$ cat config.mk
export PLATFORM = ihp-sg13g2
export DESIGN_NAME = seg7_scan_driver
export DESIGN_NICKNAME = d
export VERILOG_FILES = /design/src/rtl/disp_pkg.sv /design/src/rtl/bcd_to_seg7.sv /design/src/rtl/seg7_scan_driver.sv
export SDC_FILE = /design/constraint.sdc
export NUM_CORES = 1
export LEC_CHECK = 0
export BUFFER_PORTS_ARGS = -buffer_cell sg13g2_buf_2
export CORE_MARGIN = 24
export CORE_UTILIZATION = 53
export DETAILED_ROUTE_END_ITERATION = 7
export HOLD_SLACK_MARGIN = 0.06
export PLACE_DENSITY = 0.87
export RECOVER_POWER = 50
export SYNTH_ARGS = -nofsm -noshare
export SYNTH_HDL_FRONTEND = slang
export SYNTH_SLANG_ARGS = --single-unit
$ cat constraint.sdc
create_clock -name clk -period 4.8 [get_ports clk]
set_clock_uncertainty 0.15 [all_clocks]
set_input_delay 0.24 -clock clk [delete_from_list [all_inputs] [get_ports clk]]
set_output_delay 0.24 -clock clk [all_outputs]
set_load 0.01 [all_outputs]
$ cat src/rtl/disp_pkg.sv
// -----------------------------------------------------------------------------
// disp_pkg
// Shared constants for the multiplexed 7-segment display path.
//   NUM_DIGITS - digits on the common segment bus
//   BCD_DASH   - digit code that lights the dash (segment g only)
//   BCD_BLANK  - digit code used to blank a digit
//   SEG_CODES  - 16-entry table of logical segment codes {g,f,e,d,c,b,a},
//                indexed by the 4-bit digit code (a = bit 0)
// -----------------------------------------------------------------------------
package disp_pkg;

    localparam int NUM_DIGITS = 6;

    typedef logic [3:0] bcd_t;
    typedef logic [6:0] seg_t;

    localparam seg_t SEG_BLANK = 7'h00;
    localparam seg_t SEG_DASH  = 7'h40;

    localparam bcd_t BCD_DASH  = 4'hA;
    localparam bcd_t BCD_BLANK = 4'hF;

    // Entry 15 first, entry 0 last. Codes 0..9 are the standard digits,
    // 4'hA is a dash, 4'hB..4'hF are dark.
    localparam logic [15:0][6:0] SEG_CODES = {
        SEG_BLANK, SEG_BLANK, SEG_BLANK, SEG_BLANK, SEG_BLANK, SEG_DASH,
        7'h6F, 7'h7F, 7'h07, 7'h7D, 7'h6D, 7'h66, 7'h4F, 7'h5B, 7'h06, 7'h3F
    };

endpackage

$ cat src/rtl/bcd_to_seg7.sv
// -----------------------------------------------------------------------------
// bcd_to_seg7
// Combinational digit-code to logical segment decoder. No pin polarity is
// applied here; a 1 on an output bit means "segment lit".
//   bcd_i  in  4  digit code (0-9 digits, A dash, B-F blank)
//   seg_o  out 7  logical segments {g,f,e,d,c,b,a}
// -----------------------------------------------------------------------------
module bcd_to_seg7
    import disp_pkg::*;
(
    input  logic [3:0] bcd_i,
    output logic [6:0] seg_o
);

    assign seg_o = SEG_CODES[bcd_i];

endmodule

$ cat src/rtl/seg7_scan_driver.sv
// -----------------------------------------------------------------------------
// seg7_scan_driver
// Time-multiplexes six digit codes onto one common 7-segment bus with six
// digit enables. Contains the refresh prescaler, the scan index, a shadow
// latch that is reloaded once per frame (no tearing), and a blank window at
// the start of every slot so the previous digit cannot ghost onto the next.
//
// Optional feature (macro DISP_BLINK_EN): per-digit blinking driven by a
// frame counter; without the macro blink_mask is ignored.
//
// Ports:
//   clk, rst          clock, asynchronous active-high reset
//   d0..d5            digit codes, d0 is the leftmost digit
//   dp_mask           bit i lights the decimal point of digit i
//   blink_mask        bit i blinks digit i (DISP_BLINK_EN only)
//   enable            0 darkens the display without stopping the scan
//   seg, dp           segment and decimal point pins
//   dig               digit enable pins, bit i = digit i
//   frame_tick        one-cycle pulse when the shadow registers load
// -----------------------------------------------------------------------------
module seg7_scan_driver
    import disp_pkg::*;
#(
    parameter int DIV            = 50000,
    parameter int BLANK_CYCLES   = 16,
    parameter bit SEG_ACTIVE_LOW = 1'b1,
    parameter bit DIG_ACTIVE_LOW = 1'b1,
    parameter int BLINK_FRAMES   = 83
) (
    input  logic       clk,
    input  logic       rst,
    input  logic [3:0] d0,
    input  logic [3:0] d1,
    input  logic [3:0] d2,
    input  logic [3:0] d3,
    input  logic [3:0] d4,
    input  logic [3:0] d5,
    input  logic [5:0] dp_mask,
    input  logic [5:0] blink_mask,
    input  logic       enable,
    output logic [6:0] seg,
    output logic       dp,
    output logic [5:0] dig,
    output logic       frame_tick
);

    localparam int              CNT_W     = (DIV > 1) ? $clog2(DIV) : 1;
    localparam logic [CNT_W-1:0] CNT_LAST  = CNT_W'(DIV - 1);
    localparam logic [CNT_W-1:0] CNT_BLANK = CNT_W'(BLANK_CYCLES);
    localparam logic [2:0]       IDX_LAST  = 3'(NUM_DIGITS - 1);

    logic [CNT_W-1:0]                 cnt_q, cnt_d;
    logic [2:0]                       idx_q, idx_d;
    logic [NUM_DIGITS-1:0][3:0]       shadow_q;
    logic [NUM_DIGITS-1:0]            dp_sh_q;
    logic [6:0]                       seg_q, seg_d;
    logic                             dp_q, dp_d;
    logic [NUM_DIGITS-1:0]            dig_q, dig_d;
    logic                             slot_tick;
    logic                             blink_off;
    logic [6:0]                       seg_dec;

    assign slot_tick  = (cnt_q == CNT_LAST);
    // The shadow load happens on the last cycle of the last slot, so the new
    // frame starts at digit 0 with fresh data.
    assign frame_tick = slot_tick && (idx_q == IDX_LAST);

    // Prescaler and scan index advance.
    always_comb begin
        cnt_d = slot_tick ? '0 : cnt_q + 1'b1;
        idx_d = idx_q;
        if (slot_tick) begin
            idx_d = (idx_q == IDX_LAST) ? 3'd0 : idx_q + 3'd1;
        end
    end

    always_ff @(posedge clk or posedge rst) begin
        if (rst) begin
            cnt_q <= '0;
            idx_q <= '0;
        end else begin
            cnt_q <= cnt_d;
            idx_q <= idx_d;
        end
    end

    // Frame-synchronous shadow latch; starts blank so the first frame is dark.
    always_ff @(posedge clk or posedge rst) begin
        if (rst) begin
            shadow_q <= {NUM_DIGITS{BCD_BLANK}};
            dp_sh_q  <= '0;
        end else if (frame_tick) begin
            shadow_q <= {d5, d4, d3, d2, d1, d0};
            dp_sh_q  <= dp_mask;
        end
    end

`ifdef DISP_BLINK_EN
    localparam int              FR_W    = $clog2(BLINK_FRAMES + 1);
    localparam logic [FR_W-1:0] FR_LAST = FR_W'(BLINK_FRAMES - 1);

    logic [FR_W-1:0]       frame_cnt_q, frame_cnt_d;
    logic                  blink_phase_q, blink_phase_d;
    logic [NUM_DIGITS-1:0] blink_sh_q;

    // Blink phase flips every BLINK_FRAMES frames; it changes on the same edge
    // the shadows load, so a digit blanks for whole frames only.
    always_comb begin
        frame_cnt_d   = frame_cnt_q;
        blink_phase_d = blink_phase_q;
        if (frame_tick) begin
            if (frame_cnt_q == FR_LAST) begin
                frame_cnt_d   = '0;
                blink_phase_d = ~blink_phase_q;
            end else begin
                frame_cnt_d = frame_cnt_q + 1'b1;
            end
        end
    end

    always_ff @(posedge clk or posedge rst) begin
        if (rst) begin
            frame_cnt_q   <= '0;
            blink_phase_q <= 1'b0;
            blink_sh_q    <= '0;
        end else begin
            frame_cnt_q   <= frame_cnt_d;
            blink_phase_q <= blink_phase_d;
            if (frame_tick) begin
                blink_sh_q <= blink_mask;
            end
        end
    end

    assign blink_off = blink_phase_q & blink_sh_q[idx_q];
`else
    logic unused_blink;

    assign blink_off    = 1'b0;
    assign unused_blink = ^{blink_mask, BLINK_FRAMES[0]};
`endif

    bcd_to_seg7 u_decode (
        .bcd_i (shadow_q[idx_q]),
        .seg_o (seg_dec)
    );

    // Output stage in logical polarity. Segments and digit enable are taken
    // from the same idx/cnt state, so they always change on the same edge.
    always_comb begin
        seg_d = blink_off ? SEG_BLANK : seg_dec;
        dp_d  = dp_sh_q[idx_q] & ~blink_off;
        dig_d = '0;
        if (enable && (cnt_q >= CNT_BLANK)) begin
            dig_d[idx_q] = 1'b1;
        end
    end

    always_ff @(posedge clk or posedge rst) begin
        if (rst) begin
            seg_q <= SEG_BLANK;
            dp_q  <= 1'b0;
            dig_q <= '0;
        end else begin
            seg_q <= seg_d;
            dp_q  <= dp_d;
            dig_q <= dig_d;
        end
    end

    assign seg = SEG_ACTIVE_LOW ? ~seg_q : seg_q;
    assign dp  = SEG_ACTIVE_LOW ? ~dp_q  : dp_q;
    assign dig = DIG_ACTIVE_LOW ? ~dig_q : dig_q;

endmodule

$ cat ihp-sg13g2_excerpts/config.mk
# Some lines of ihp-sg13g2/config.mk
# A value set with ?= is a default, which the design's own settings replace.
export DONT_USE_CELLS += \
sg13g2_lgcp_1 \
sg13g2_sighold \
sg13g2_slgcp_1 \
sg13g2_dfrbp_2
export IO_PLACER_V ?= Metal2
export IO_PLACER_H ?= Metal3
export MIN_ROUTING_LAYER    ?= Metal2
export MAX_ROUTING_LAYER    ?= Metal5
$ cat ihp-sg13g2_excerpts/tech.lef
# Some lines of ihp-sg13g2/lef/sg13g2_tech.lef
LAYER Metal1
  TYPE ROUTING ;
  DIRECTION HORIZONTAL ;
  PITCH 0.42 ;
  WIDTH 0.16 ;
END Metal1
LAYER Metal2
  TYPE ROUTING ;
  DIRECTION VERTICAL ;
  PITCH 0.48 ;
  WIDTH 0.20 ;
END Metal2
LAYER Metal3
  TYPE ROUTING ;
  DIRECTION HORIZONTAL ;
  PITCH 0.42 ;
  WIDTH 0.20 ;
END Metal3
LAYER Metal4
  TYPE ROUTING ;
  DIRECTION VERTICAL ;
  PITCH 0.48 ;
  WIDTH 0.20 ;
END Metal4
LAYER Metal5
  TYPE ROUTING ;
  DIRECTION HORIZONTAL ;
  PITCH 0.42 ;
  WIDTH 0.20 ;
END Metal5
# Some lines of ihp-sg13g2/lef/sg13g2_stdcell.lef
SITE CoreSite
  CLASS CORE ;
  SIZE 0.48 BY 3.78 ;
END CoreSite
$ cat ihp-sg13g2_excerpts/setRC.tcl
# Some lines of ihp-sg13g2/setRC.tcl
# Resistance in kohm and capacitance in pF, per um of wire. Final timing uses extracted values instead.
set_layer_rc -layer Metal2 -resistance 2.53519E-03 -capacitance 1.69121E-04
set_layer_rc -layer Metal3 -resistance 1.54329E-03 -capacitance 1.82832E-04
set_layer_rc -layer Metal4 -resistance 6.31424E-04 -capacitance 1.66454E-04
set_layer_rc -layer Metal5 -resistance 6.84051E-04 -capacitance 8.57431E-05
set_wire_rc -signal -resistance 2.07259E-03 -capacitance 1.73072E-04
set_wire_rc -clock -resistance 2.48603E-03 -capacitance 1.44812E-04
$ cat ihp-sg13g2_excerpts/cells.lib
/* Excerpt of the cell library that the flow read, with its values unchanged. It holds, for a
   selection of cell families, the type with the most instances after synthesis of run 1. It also
   covers part of the worst setup path after synthesis of run 1. Some of that path's arcs have their
   delay table, in full. Everything else is left out. */
/* ihp-sg13g2/lib/sg13g2_stdcell_typ_1p20V_25C.lib */
library (sg13g2_stdcell_typ_1p20V_25C) {
  delay_model : table_lookup;
  capacitive_load_unit (1,pf);
  leakage_power_unit : "1pW";
  time_unit : "1ns";
  voltage_unit : "1V";
  input_threshold_pct_fall : 50;
  input_threshold_pct_rise : 50;
  nom_temperature : 25;
  nom_voltage : 1.2;
  output_threshold_pct_fall : 50;
  output_threshold_pct_rise : 50;
  slew_lower_threshold_pct_fall : 20;
  slew_lower_threshold_pct_rise : 20;
  slew_upper_threshold_pct_fall : 80;
  slew_upper_threshold_pct_rise : 80;
  operating_conditions (sg13g2_stdcell_typ_1p20V_25C) {
    process : 1;
    temperature : 25;
    voltage : 1.2;
  }
  lu_table_template (TIMING_DELAY_7x7ds1) {
    variable_1 : input_net_transition;
    variable_2 : total_output_net_capacitance;
  }
  cell (sg13g2_buf_4) {
    area : 14.5152;
    pin (X) {
      direction : "output";
      function : "A";
      timing () {
        related_pin : "A";
        timing_sense : positive_unate;
        timing_type : combinational;
        cell_fall (TIMING_DELAY_7x7ds1) {
          index_1 ("0.0186, 0.0966, 0.174, 0.3294, 0.6408, 1.263, 2.5074");
          index_2 ("0.001, 0.0936, 0.156, 0.2592, 0.432, 0.72, 1.2");
          values ( \
            "0.0624446, 0.126646, 0.162059, 0.219971, 0.3164, 0.47678, 0.744084", \
            "0.0998451, 0.165055, 0.200625, 0.258456, 0.354944, 0.515315, 0.782426", \
            "0.124525, 0.191821, 0.227359, 0.285247, 0.381483, 0.541902, 0.809068", \
            "0.159644, 0.231784, 0.267445, 0.325087, 0.421314, 0.581694, 0.848629", \
            "0.206049, 0.287523, 0.324136, 0.381138, 0.476863, 0.636349, 0.903047", \
            "0.260422, 0.356317, 0.393672, 0.451581, 0.546171, 0.704788, 0.970741", \
            "0.316414, 0.433542, 0.476436, 0.536923, 0.632485, 0.792146, 1.05667" \
          );
        }
      }
    }
    pin (A) {
      direction : "input";
      capacitance : 0.00370215;
    }
  }
  cell (sg13g2_dfrbpq_1) {
    area : 48.9888;
    cell_leakage_power : 510.516;
    pin (Q) {
      direction : "output";
      function : "IQ";
      timing () {
        related_pin : "CLK";
        timing_sense : non_unate;
        timing_type : rising_edge;
        cell_rise (TIMING_DELAY_7x7ds1) {
          index_1 ("0.0186, 0.0966, 0.174, 0.3294, 0.6408, 1.263, 2.5074");
          index_2 ("0.001, 0.0234, 0.039, 0.0648, 0.108, 0.18, 0.3");
          values ( \
            "0.156312, 0.221556, 0.264872, 0.336742, 0.456284, 0.655461, 0.98727", \
            "0.193883, 0.259702, 0.303134, 0.374646, 0.494267, 0.693571, 1.02603", \
            "0.219552, 0.28525, 0.328671, 0.400172, 0.519756, 0.718981, 1.05283", \
            "0.258003, 0.323679, 0.367198, 0.438686, 0.558207, 0.75734, 1.0894", \
            "0.313349, 0.378983, 0.422406, 0.494019, 0.613563, 0.812697, 1.14462", \
            "0.389671, 0.455303, 0.498808, 0.570266, 0.689911, 0.889149, 1.22102", \
            "0.492522, 0.55849, 0.601935, 0.673454, 0.793027, 0.992345, 1.32417" \
          );
        }
      }
    }
    pin (CLK) {
      direction : "input";
      capacitance : 0.00276968;
    }
    pin (D) {
      direction : "input";
      capacitance : 0.00141962;
    }
    pin (RESET_B) {
      direction : "input";
      capacitance : 0.00508666;
    }
    ff (IQ,IQN) {
      clear : "RESET_B'";
      clocked_on : "CLK";
      next_state : "D";
    }
  }
  cell (sg13g2_inv_1) {
    area : 5.4432;
    cell_leakage_power : 63.0032;
    pin (Y) {
      direction : "output";
      function : "!(A)";
    }
    pin (A) {
      direction : "input";
      capacitance : 0.00286745;
    }
  }
  cell (sg13g2_nand2_1) {
    area : 7.2576;
    cell_leakage_power : 81.2456;
    pin (Y) {
      direction : "output";
      function : "!(A*B)";
    }
    pin (A) {
      direction : "input";
      capacitance : 0.00288593;
    }
    pin (B) {
      direction : "input";
      capacitance : 0.00297812;
    }
  }
  cell (sg13g2_nor2_1) {
    area : 7.2576;
    pin (Y) {
      direction : "output";
      function : "!(A+B)";
      timing () {
        related_pin : "B";
        timing_sense : negative_unate;
        timing_type : combinational;
        cell_rise (TIMING_DELAY_7x7ds1) {
          index_1 ("0.0186, 0.0966, 0.174, 0.3294, 0.6408, 1.263, 2.5074");
          index_2 ("0.001, 0.0234, 0.039, 0.0648, 0.108, 0.18, 0.3");
          values ( \
            "0.0354437, 0.167884, 0.257977, 0.406183, 0.654438, 1.06774, 1.75696", \
            "0.0583183, 0.203188, 0.293381, 0.442158, 0.690831, 1.10461, 1.79402", \
            "0.0706742, 0.236449, 0.327929, 0.476635, 0.725244, 1.14, 1.82824", \
            "0.0875366, 0.294866, 0.395804, 0.54924, 0.798443, 1.21217, 1.90141", \
            "0.110238, 0.382659, 0.507416, 0.682432, 0.944948, 1.36212, 2.05097", \
            "0.139966, 0.503209, 0.664244, 0.885028, 1.19355, 1.64636, 2.34522", \
            "0.178398, 0.659607, 0.878351, 1.16965, 1.5666, 2.11326, 2.89652" \
          );
        }
      }
    }
    pin (A) {
      direction : "input";
      capacitance : 0.00304068;
    }
    pin (B) {
      direction : "input";
      capacitance : 0.00291906;
    }
  }
  cell (sg13g2_o21ai_1) {
    area : 9.072;
    cell_leakage_power : 126.64;
    pin (Y) {
      direction : "output";
      function : "!((A1+A2)*B1)";
    }
    pin (A1) {
      direction : "input";
      capacitance : 0.00337155;
    }
    pin (A2) {
      direction : "input";
      capacitance : 0.0033406;
    }
    pin (B1) {
      direction : "input";
      capacitance : 0.00320963;
    }
  }
}
After elaboration in Yosys (flattened, before gate mapping):

Memories as Yosys holds them, arrays and structs flattened. A register that Yosys moved wholly into a read port is not among the register bits.
Index checks and enable logic that the tools add are counted.

* add/subtract/negate cells: 2
* order comparisons: 3
* eq/ne operators: 2
* multiplexer cells: 9
* bitwise logic cells: 3
* reductions and logical operators: 3

Operators by type and width (count)
* 16-bit by 1-bit adder with 16-bit output (second input constant): 1
* 16-bit == test (second input constant): 1
* 16-bit by 5-bit greater-or-equal comparator with 1-bit output (second input constant): 1
* 16-bit 2-to-1 mux: 1
* 4-bit binary-select mux with 3-bit select: 1
* 7-bit NOT: 1
* 6-bit 2-to-1 mux: 1
* 6-bit NOT: 1
* 3-bit by 4-bit < comparator with 1-bit output (second input constant): 1
* 4-bit 2-to-1 mux: 1
* 3-bit by 1-bit adder with 3-bit output (second input constant): 1
* 1-bit binary-select mux with 3-bit select: 1
* 1-bit demux with 3-bit select: 1
* 3-bit == test (second input constant): 1
* 3-bit by 1-bit greater-or-equal comparator with 1-bit output (second input constant): 1
* 1-bit logical AND: 3
* 3-bit 2-to-1 mux: 1
* 1-bit 2-to-1 mux: 2
* 1-bit NOT: 1

* register bits: 56
* bits in read-only memories: 112
* output and inout bits: 15
* word-level logic and storage cells: 34
* memories kept: 1

Memories
* (name not given): depth 16, width 7, read ports 1, clocked after Yosys merged registers in 1, wr ports 0, line bcd_to_seg7.sv:15 `assign seg_o = SEG_CODES[bcd_i];`

Longest topological paths before layout:

Gate-level depths: netlist of run 1.

* depth after elaboration: 5
* mapped depth: 8

By module:

A second synthesis of run 1 with hierarchy kept.

* cells, all modules: 257
* area total of the unflattened synthesis: 5316.1 sq um

Modules (own cells, without submodules)
* seg7_scan_driver: instances 1, cells an instance 234, area an instance 5091.2 sq um, seq. area each 3086.3 sq um
* bcd_to_seg7: instances 1, cells an instance 23, area an instance 224.9 sq um, seq. area each 0.0 sq um

Worst setup path after synthesis of run 1:

No wires, ideal clock.

* path kind: flip-flop to flip-flop
* from: register cnt_q[0]
* to: register cnt_q[15]
* arrival: 0.997 ns
* data required time: 4.528 ns
* path slack: 3.531 ns
* cell stages (with the launch flop): 7
* buffers on the path: 1
* period minus slack after synthesis: 1.269 ns
* cell sequence: dfrbpq_1 > nand4_1 > buf_4 > nor3_2 > nand4_1 > nor2_1 > mux2_1

* word-level cells in the longest chain between the ends: 2
* elaborated cells on any way between the ends: 3
* classes of those cells: 1 x add/sub; 1 x eq/ne; 1 x mux

Ends and longest elaborated chain
* start: declaration: line seg7_scan_driver.sv:52 `logic [CNT_W-1:0] cnt_q, cnt_d;`
* start signal: assignment: line seg7_scan_driver.sv:82 `cnt_q <= cnt_d;`
* 16-bit by 1-bit adder with 16-bit output or 16-bit == test (tied branches): line seg7_scan_driver.sv:70, seg7_scan_driver.sv:63
* 16-bit 2-to-1 mux *: line seg7_scan_driver.sv:70 `cnt_d = slot_tick ? '0 : cnt_q + 1'b1;`
* via cnt_d[15]: line seg7_scan_driver.sv:52

Mark *: on every way through the listed nets, which the timed path passes. The rest lies on a longest branch.
A chain may end at the register's enable or synchronous reset.

Worst setup path after layout of run 1:

* from: register cnt_q[0]
* to: register shadow_q[3] (netlist bit)

* word-level cells in the longest chain between the ends: 2

Ends and longest elaborated chain
* 16-bit == test: line seg7_scan_driver.sv:63 `assign slot_tick = (cnt_q == CNT_LAST);`
* 1-bit logical AND: line seg7_scan_driver.sv:66 `assign frame_tick = slot_tick && (idx_q == IDX_LAST);`
* end signal: assignment: line seg7_scan_driver.sv:90 `shadow_q <= {NUM_DIGITS{BCD_BLANK}};`
* end signal: assignment: line seg7_scan_driver.sv:93 `shadow_q <= {d5, d4, d3, d2, d1, d0};`
* end: declaration: line seg7_scan_driver.sv:54 `logic [NUM_DIGITS-1:0][3:0] shadow_q;`

No other way between the ends.

Cells and area after synthesis of run 1, for the excerpt's cell types:

Cells by type
* dfrbpq_1: count 63, total area 3086.3 sq um
* nand2_1: count 47, total area 341.1 sq um
* o21ai_1: count 29, total area 263.1 sq um
* inv_1: count 21, total area 114.3 sq um
* nor2_1: count 13, total area 94.3 sq um
* buf_4: count 6, total area 87.1 sq um
* types not in the excerpt (25): count 106, total area 1293.7 sq um
* total: count 285, total area 5279.9 sq um

Slew, load and delay along the worst setup path after synthesis of run 1:

No wires, ideal clock.

* path kind: flip-flop to flip-flop
* launch clock arrival: 0.0000 ns

Arc by arc
* dfrbpq_1: pins CLK->Q, edge in and out rise->rise, slew at the input 0.0000 ns, fanout 5, load 0.0174 pF, arc delay 0.1952 ns, arrival at the output 0.1952 ns
* nand4_1: pins B->Y, edge in and out rise->fall, slew at the input 0.0803 ns, fanout 1, load 0.0036 pF, arc delay 0.1125 ns, arrival at the output 0.3076 ns
* buf_4: pins A->X, edge in and out fall->fall, slew at the input 0.0842 ns, fanout 6, load 0.0251 pF, arc delay 0.1108 ns, arrival at the output 0.4185 ns
* nor3_2: pins A->Y, edge in and out fall->rise, slew at the input 0.0358 ns, fanout 4, load 0.0145 pF, arc delay 0.1360 ns, arrival at the output 0.5545 ns
* nand4_1: pins D->Y, edge in and out rise->fall, slew at the input 0.1357 ns, fanout 3, load 0.0089 pF, arc delay 0.1824 ns, arrival at the output 0.7369 ns
* nor2_1: pins B->Y, edge in and out fall->rise, slew at the input 0.1374 ns, fanout 1, load 0.0051 pF, arc delay 0.0933 ns, arrival at the output 0.8302 ns
* mux2_1: pins S->X, edge in and out rise->fall, slew at the input 0.0808 ns, fanout 1, load 0.0014 pF, arc delay 0.1665 ns, arrival at the output 0.9967 ns

* arrival: 0.9967 ns
* data required time: 4.5282 ns
* path slack: 3.5315 ns

==> reports/qor.yml, run 1 <==
run_status:
  outcome: "finished, violations left"
  violations: "fanout limit"
clocking:
  worstSkewPairLatency_ns: 0.33
  cts_setup_buffers: 0
  clkTransAtPathRegs_ns: 0.03
  cts_root_buffer: "buf_4"
  cts_resized: 0
  h-tree-depth: 4
  cts_buffers: 17
  cts.sinks: 63
  cts_buffer_depth: 2
  cts_tree: "built"
timing:
  worst_slew_pin_slew_ns: 0.3806
  fmax_ghz: 0.5465
  drv_fanout: 1
  worst_slack_ns: 2.970
  rsz0062_at_grt: "no"
  slew_viol_final: 0
  setup-violations-final: 0
  finalHoldViolCount: 0
  slew-limit-headroom_pct: 84.82
  fin_crit_sh_pct: 38.12
  fin_tns_setup_ns: 0
  period_needed_ns: 1.830
yosys:
  ys_seq_elements: 63
  syn_inst: 285
  postSynthAreaPerCell_um2: 18.53
  synth_nets: 324
  ys_seq_area_share_pct: 58.45
  syn_area_um2: 5280
  yosysWarnings: 1
  yosysUniqueCellTypes: 31
floorplanning:
  core_um2: 9390
  die_h_um: 147.8
  die_w_um: 147.8
  io-pin-count: 54
  n_tap_cell: 0
  rows: 25
  die_area_um2: 21850
  initial_utilization_pct: 56.23
drt:
  drt_iter0_drc: 198
  drc: 0
  post_drt_wl_per_cell_um: 23.40
  drt_pass1_iterations: 4
  vias: 2262
  drt_wl_total_mm: 9.244
  routed_via_density: 5.727
  antenna_left: 0
power_and_ir_drop:
  vdd.ir_drop.worst_v: 0.001551
  power.density_nw_per_um2: 167.5
  leakage_nw: 233.8
  finalPower_mw: 1.101
setup_path:
  end_kind: "flip-flop"
  required_ns: 4.85
  crit_type: "reg -> reg"
  cp-start-kind: "flip-flop"
  rrSetupSlack_ns: 2.97
  arrival_ns: 1.88
  worstPathMaxFanout: 8
cells_and_area:
  final_common_cell: "dfrbpq_1"
  most-common-layout-cells: "dfrbpq_1, nand2_1, buf_1, buf_2, dlygate4sd3_1"
  final_cells: 395
  fillers: 398
  drive_gt1_share_pct: 13.42
  n_antenna_cell: 0
  syn_to_final_growth_pct: 24.50
  nets: 435
placed_design:
  dp_cells: 345
  post-place-ws_ns: 2.985
  post-dp-hpwl_mm: 6.643
  io_buffers: 47
  gp_congestion: 0.4950
global_route:
  grt_pass1_wl_mm: 14.77
  grt-ovfl-total: 0
  grt_pass1_vias: 2331
  grt_max_degree: 17
  groute.usage.overall_pct: 6.128
  antenna_found_initial: 0
run:
  maxCapViolations: 0
hold_path:
  hold_path_class: "reg -> reg"
cell type report:
type | instances | area, um^2 | share of cell area, %
inverter | 21 | 114.3 | 1.739
multi-input combinational | 187 | 1856 | 28.24
clock inverter | 1 | 5.443 | 0.08280
sequential | 63 | 3086 | 46.95
timing repair buffer | 106 | 1119 | 17.03
clock buffer | 17 | 391.9 | 5.962
flip-flops by register name, summed over array words and instances, names as in the netlist:
signal    cells
dig_q         6
seg_q         7
shadow_q     24
dp_sh_q       6
idx_q         3
dp_q          1
cnt_q        16
repair_timing:
item / 4_1_cts / 5_1_grt
hold buffers: 32 / 0
hold endpoints to repair: 36 / 0
setup endpoints to repair: 0 / 0
critical path, stage by stage (launching register included):
cell      delay (ns)
dfrbpq_1        0.22
nand4_1         0.36
or4_1           0.30
buf_1           0.15
buf_1           0.15
buf_1           0.14
buf_1           0.13
o21ai_1         0.10
stage by stage:
step	utilization, %	hold WS [ns]	area (um^2)
after floorplan	-	0.1126	5280
after detailed placement	60.71	0.1293	5701
final	70.01	0.1354	6574
after global placement	60.71	0.1216	5701
after CTS	70.51	0.1380	6621
after global routing	70.01	0.1536	6574
layer usage:
| metal | up-vias | global-route usage [%] | wire length, um |
|---|---|---|---|
| Metal1 | 1223 | - | - |
| Metal2 | 1002 | 16.42 | 5166 |
| Metal3 | 37 | 8.966 | 3902 |
| Metal4 | 0 | 0 | 175 |
| Metal5 | - | 0 | 0 |
cell families after synthesis:
kind of cell    share of synthesized area [%]
compound gates                          7.079
mux                                     3.814
simple gates                            20.55
flops                                   58.45
xor+xnor                                4.124
buf+inv                                 5.979
final timing paths:
check	from	endpoint	cells after the start
worst max-delay path	cnt_q[0]	shadow_q[3]	7
worst min-delay path	shadow_q[10]	shadow_q[10]	2
worst max register to register	cnt_q[0]	shadow_q[3]	7
worst min register to register	shadow_q[10]	shadow_q[10]	2
max in group asynchronous	rst	seg_q[4]	7
min in group asynchronous	rst	dp_sh_q[2]	3
report_power, final:
part           internal (mW)  switching (mW)
combinational         0.0236          0.0132
clock                  0.251           0.141
sequential             0.671        0.000954
synthesized netlist by cell type, drive strengths merged:
cell    instances  area share [%]
inv            21             2.2
a21oi           3            0.52
a221oi          4             1.1
nand2b         13             2.2
nand3b          1            0.24
and3            3            0.72
mux4            1            0.72
or2             2            0.34
nand2          49             6.9
nand4           5             1.0
dfrbpq         63              58
nor3            9             1.8
nor2           13             1.8
xnor2          10             2.7
o21ai          29             5.0
and2            2            0.34
buf            14             3.8
nor2b           2            0.41
a21o            2            0.48
nand3          20             3.4
nor4            4             1.0
or4             1            0.27
xor2            5             1.4
mux2            9             3.1
Note: power is estimated with default switching activity, not from simulation.
==> run 2: changes to the inputs <==
- CORE_UTILIZATION: 53 -> 50
- PLACE_DENSITY: 0.87 -> 0.86
- clock period: 4.8 -> 1.5 ns (I/O delays scaled with it)
==> run 2 against run 1 <==
The run still ends with fanout limit unresolved. Flip-flop and latch count unchanged. Via count up 6.1%. Maximum frequency up 28%. Critical path depth down 1. Worst setup slack worse by 2.9 ns. Power rose to 3.2 times the previous value. Die area up 4.0%. Design area up 3.4%. Sequential share of layout area down 1.5 points. Critical endpoint is now seg_q[3]. Register-to-register slack worse by 2.9 ns.
==> reports/qor.yml, run 2 (synthesis gave the netlist of run 1 again) <==
clocking:
  clkTransAtPathRegs_ns: 0.03
  cts_tree: "built"
  cts_root_buffer: "buf_4"
  worstSkewPairLatency_ns: 0.33
  cts.sinks: 63
  h-tree-depth: 4
  cts_buffer_depth: 2
  cts_buffers: 17
setup_path:
  path_delay_family: "simple AND/OR/NAND/NOR gates"
  r2r_cells: 6
  worstPathMaxFanout: 7
  path_depth: 6
  critical_path.slowest_cell: "nor2b_1"
  worst-path-buf-inv: 1
  endpoint: "seg_q[3]"
  required_ns: 1.52
  cp-start-kind: "flip-flop"
  crit_type: "reg -> reg"
  crit_start: "idx_q[0]"
  r2r-end: "seg_q[3]"
  max_stage_delay_ns: 0.21
  cp_cell_sequence: "buf_1 -> nor2b_1 -> nand3_1 -> nand3_1 -> xnor2_1 -> a221oi_1"
  end_kind: "flip-flop"
  crit_top_cell: "nand3_1"
  r2r-start: "idx_q[0]"
  arrival_ns: 1.45
  rrSetupSlack_ns: 0.08
timing:
  slew-limit-headroom_pct: 89.73
  period_needed_ns: 1.424
  rsz0062_at_grt: "yes"
  fmax_ghz: 0.7021
  worst_slew_pin_slew_ns: 0.2576
  drv_fanout: 1
  fin_crit_sh_pct: 94.95
  slew_viol_final: 0
  setup-violations-final: 0
  finalHoldViolCount: 0
run_status:
  violations: "fanout limit"
  outcome: "finished, violations left"
power_and_ir_drop:
  vdd.ir_drop.worst_v: 0.005411
  leakage_nw: 263.9
  power.density_nw_per_um2: 517.2
cells_and_area:
  n_antenna_cell: 0
  nets: 457
  regMostFlops: "shadow_q"
  drive_gt1_share_pct: 16.07
  multi_input_area_um2: 1892
  regArea_um2: 3092
  fin_area_um2: 6797
  syn_to_final_growth_pct: 28.73
  fillers: 449
  fin_util_pct: 67.33
  top_regs: "shadow_q (24), cnt_q (16), seg_q (7)"
  most-common-layout-cells: "dfrbpq_1, buf_1, nand2_1, buf_2, dlygate4sd3_1"
  final_common_cell: "dfrbpq_1"
  largest_register_ffs: 24
floorplanning:
  die_w_um: 150.8
  rows: 26
  initial_utilization_pct: 52.30
  io-pin-count: 54
  core_um2: 10100
  die_h_um: 150.8
  n_tap_cell: 0
  die_area_um2: 22730
global_route:
  groute.usage.overall_pct: 6.075
  antenna_found_initial: 0
  grt_pass1_wl_mm: 15.13
  grt-ovfl-total: 0
  grt_max_degree: 17
  grt_pass1_vias: 2425
drt:
  drt_pass1_iterations: 4
  drt_wl_total_mm: 9.666
  antenna_left: 0
  vias: 2399
  routed_via_density: 5.753
  drt_iter0_drc: 165
  post_drt_wl_per_cell_um: 23.18
  drc: 0
run:
  maxCapViolations: 0
placed_design:
  placed_area_um2: 5799
  post-dp-hpwl_mm: 6.802
  gp_congestion: 0.4823
  io_buffers: 47
hold_path:
  hold_path_class: "in -> reg"
==> run 2: cell count changes in the layout (fill, tap and decap cells not counted), sizes merged <==
cell | before | now
buf | 91 | 113
==> run 2: cell type report <==
cell class,instances,area share (%)
flip-flops and latches,63,45.49
multi-input cells,187,27.84
repair buffers,128,19.14
clock buffers,17,5.766
inverters,21,1.682
clock inverters,1,0.08009
==> run 2: per-layer routing <==
metal   up-vias  track usage, %  wire length, um
Metal5        -               0                0
Metal4        0          0.5765              509
Metal3       75           9.081             3870
Metal2     1054           15.46             5286
Metal1     1270               -                -
==> run 2: how the worst min path moves through the flow <==
| stage | startpoint | endpoint | slack (ns) | cells past startpoint |
|---|---|---|---|---|
| detailed placement | d1[3] | shadow_q[7] | 0.07 | 2 |
| finish | d1[3] | shadow_q[7] | 0.1 | 3 |
| floorplan | d2[2] | shadow_q[10] | 0.006 | 1 |
| CTS | d1[3] | shadow_q[7] | 0.08 | 3 |
| global placement | d5[2] | shadow_q[22] | 0.07 | 2 |
| global route | d1[0] | shadow_q[4] | 0.08 | 3 |
==> run 2: stage by stage <==
step           setup WS [ns]  hold WS (ns)  total power, mW  instances  setup TNS [ns]
2_1_floorplan         0.2315      0.006272            2.194        285               0
3_3_place_gp          0.1355       0.06597            2.236        355               0
3_5_place_dp         0.03489       0.06673            2.238        356               0
4_1_cts              0.01047       0.08388            3.529        406               0
5_1_grt             -0.03603       0.07888            3.626        417        -0.06661
6_report             0.07576       0.09743            3.515        417               0
==> run 2: tightest hold or removal path, stage by stage <==
cell	delay (ns)
dlygate4sd3_1	0.34
buf_2	0.07
o21ai_1	0.05
==> run 2: what timing repair did <==
item	4_1_cts	5_1_grt
endpoints found under the setup margin	0	23
endpoints found under the hold margin	52	0
hold buffers	32	0
gates resized for setup	0	9
setup buffers	0	11
==> run 2: where the power goes <==
group | total (mW) | switching [mW] | internal [mW]
Sequential | 2.15 | 0.00321 | 2.15
Clock | 1.24 | 0.441 | 0.803
Combinational | 0.119 | 0.0426 | 0.0765
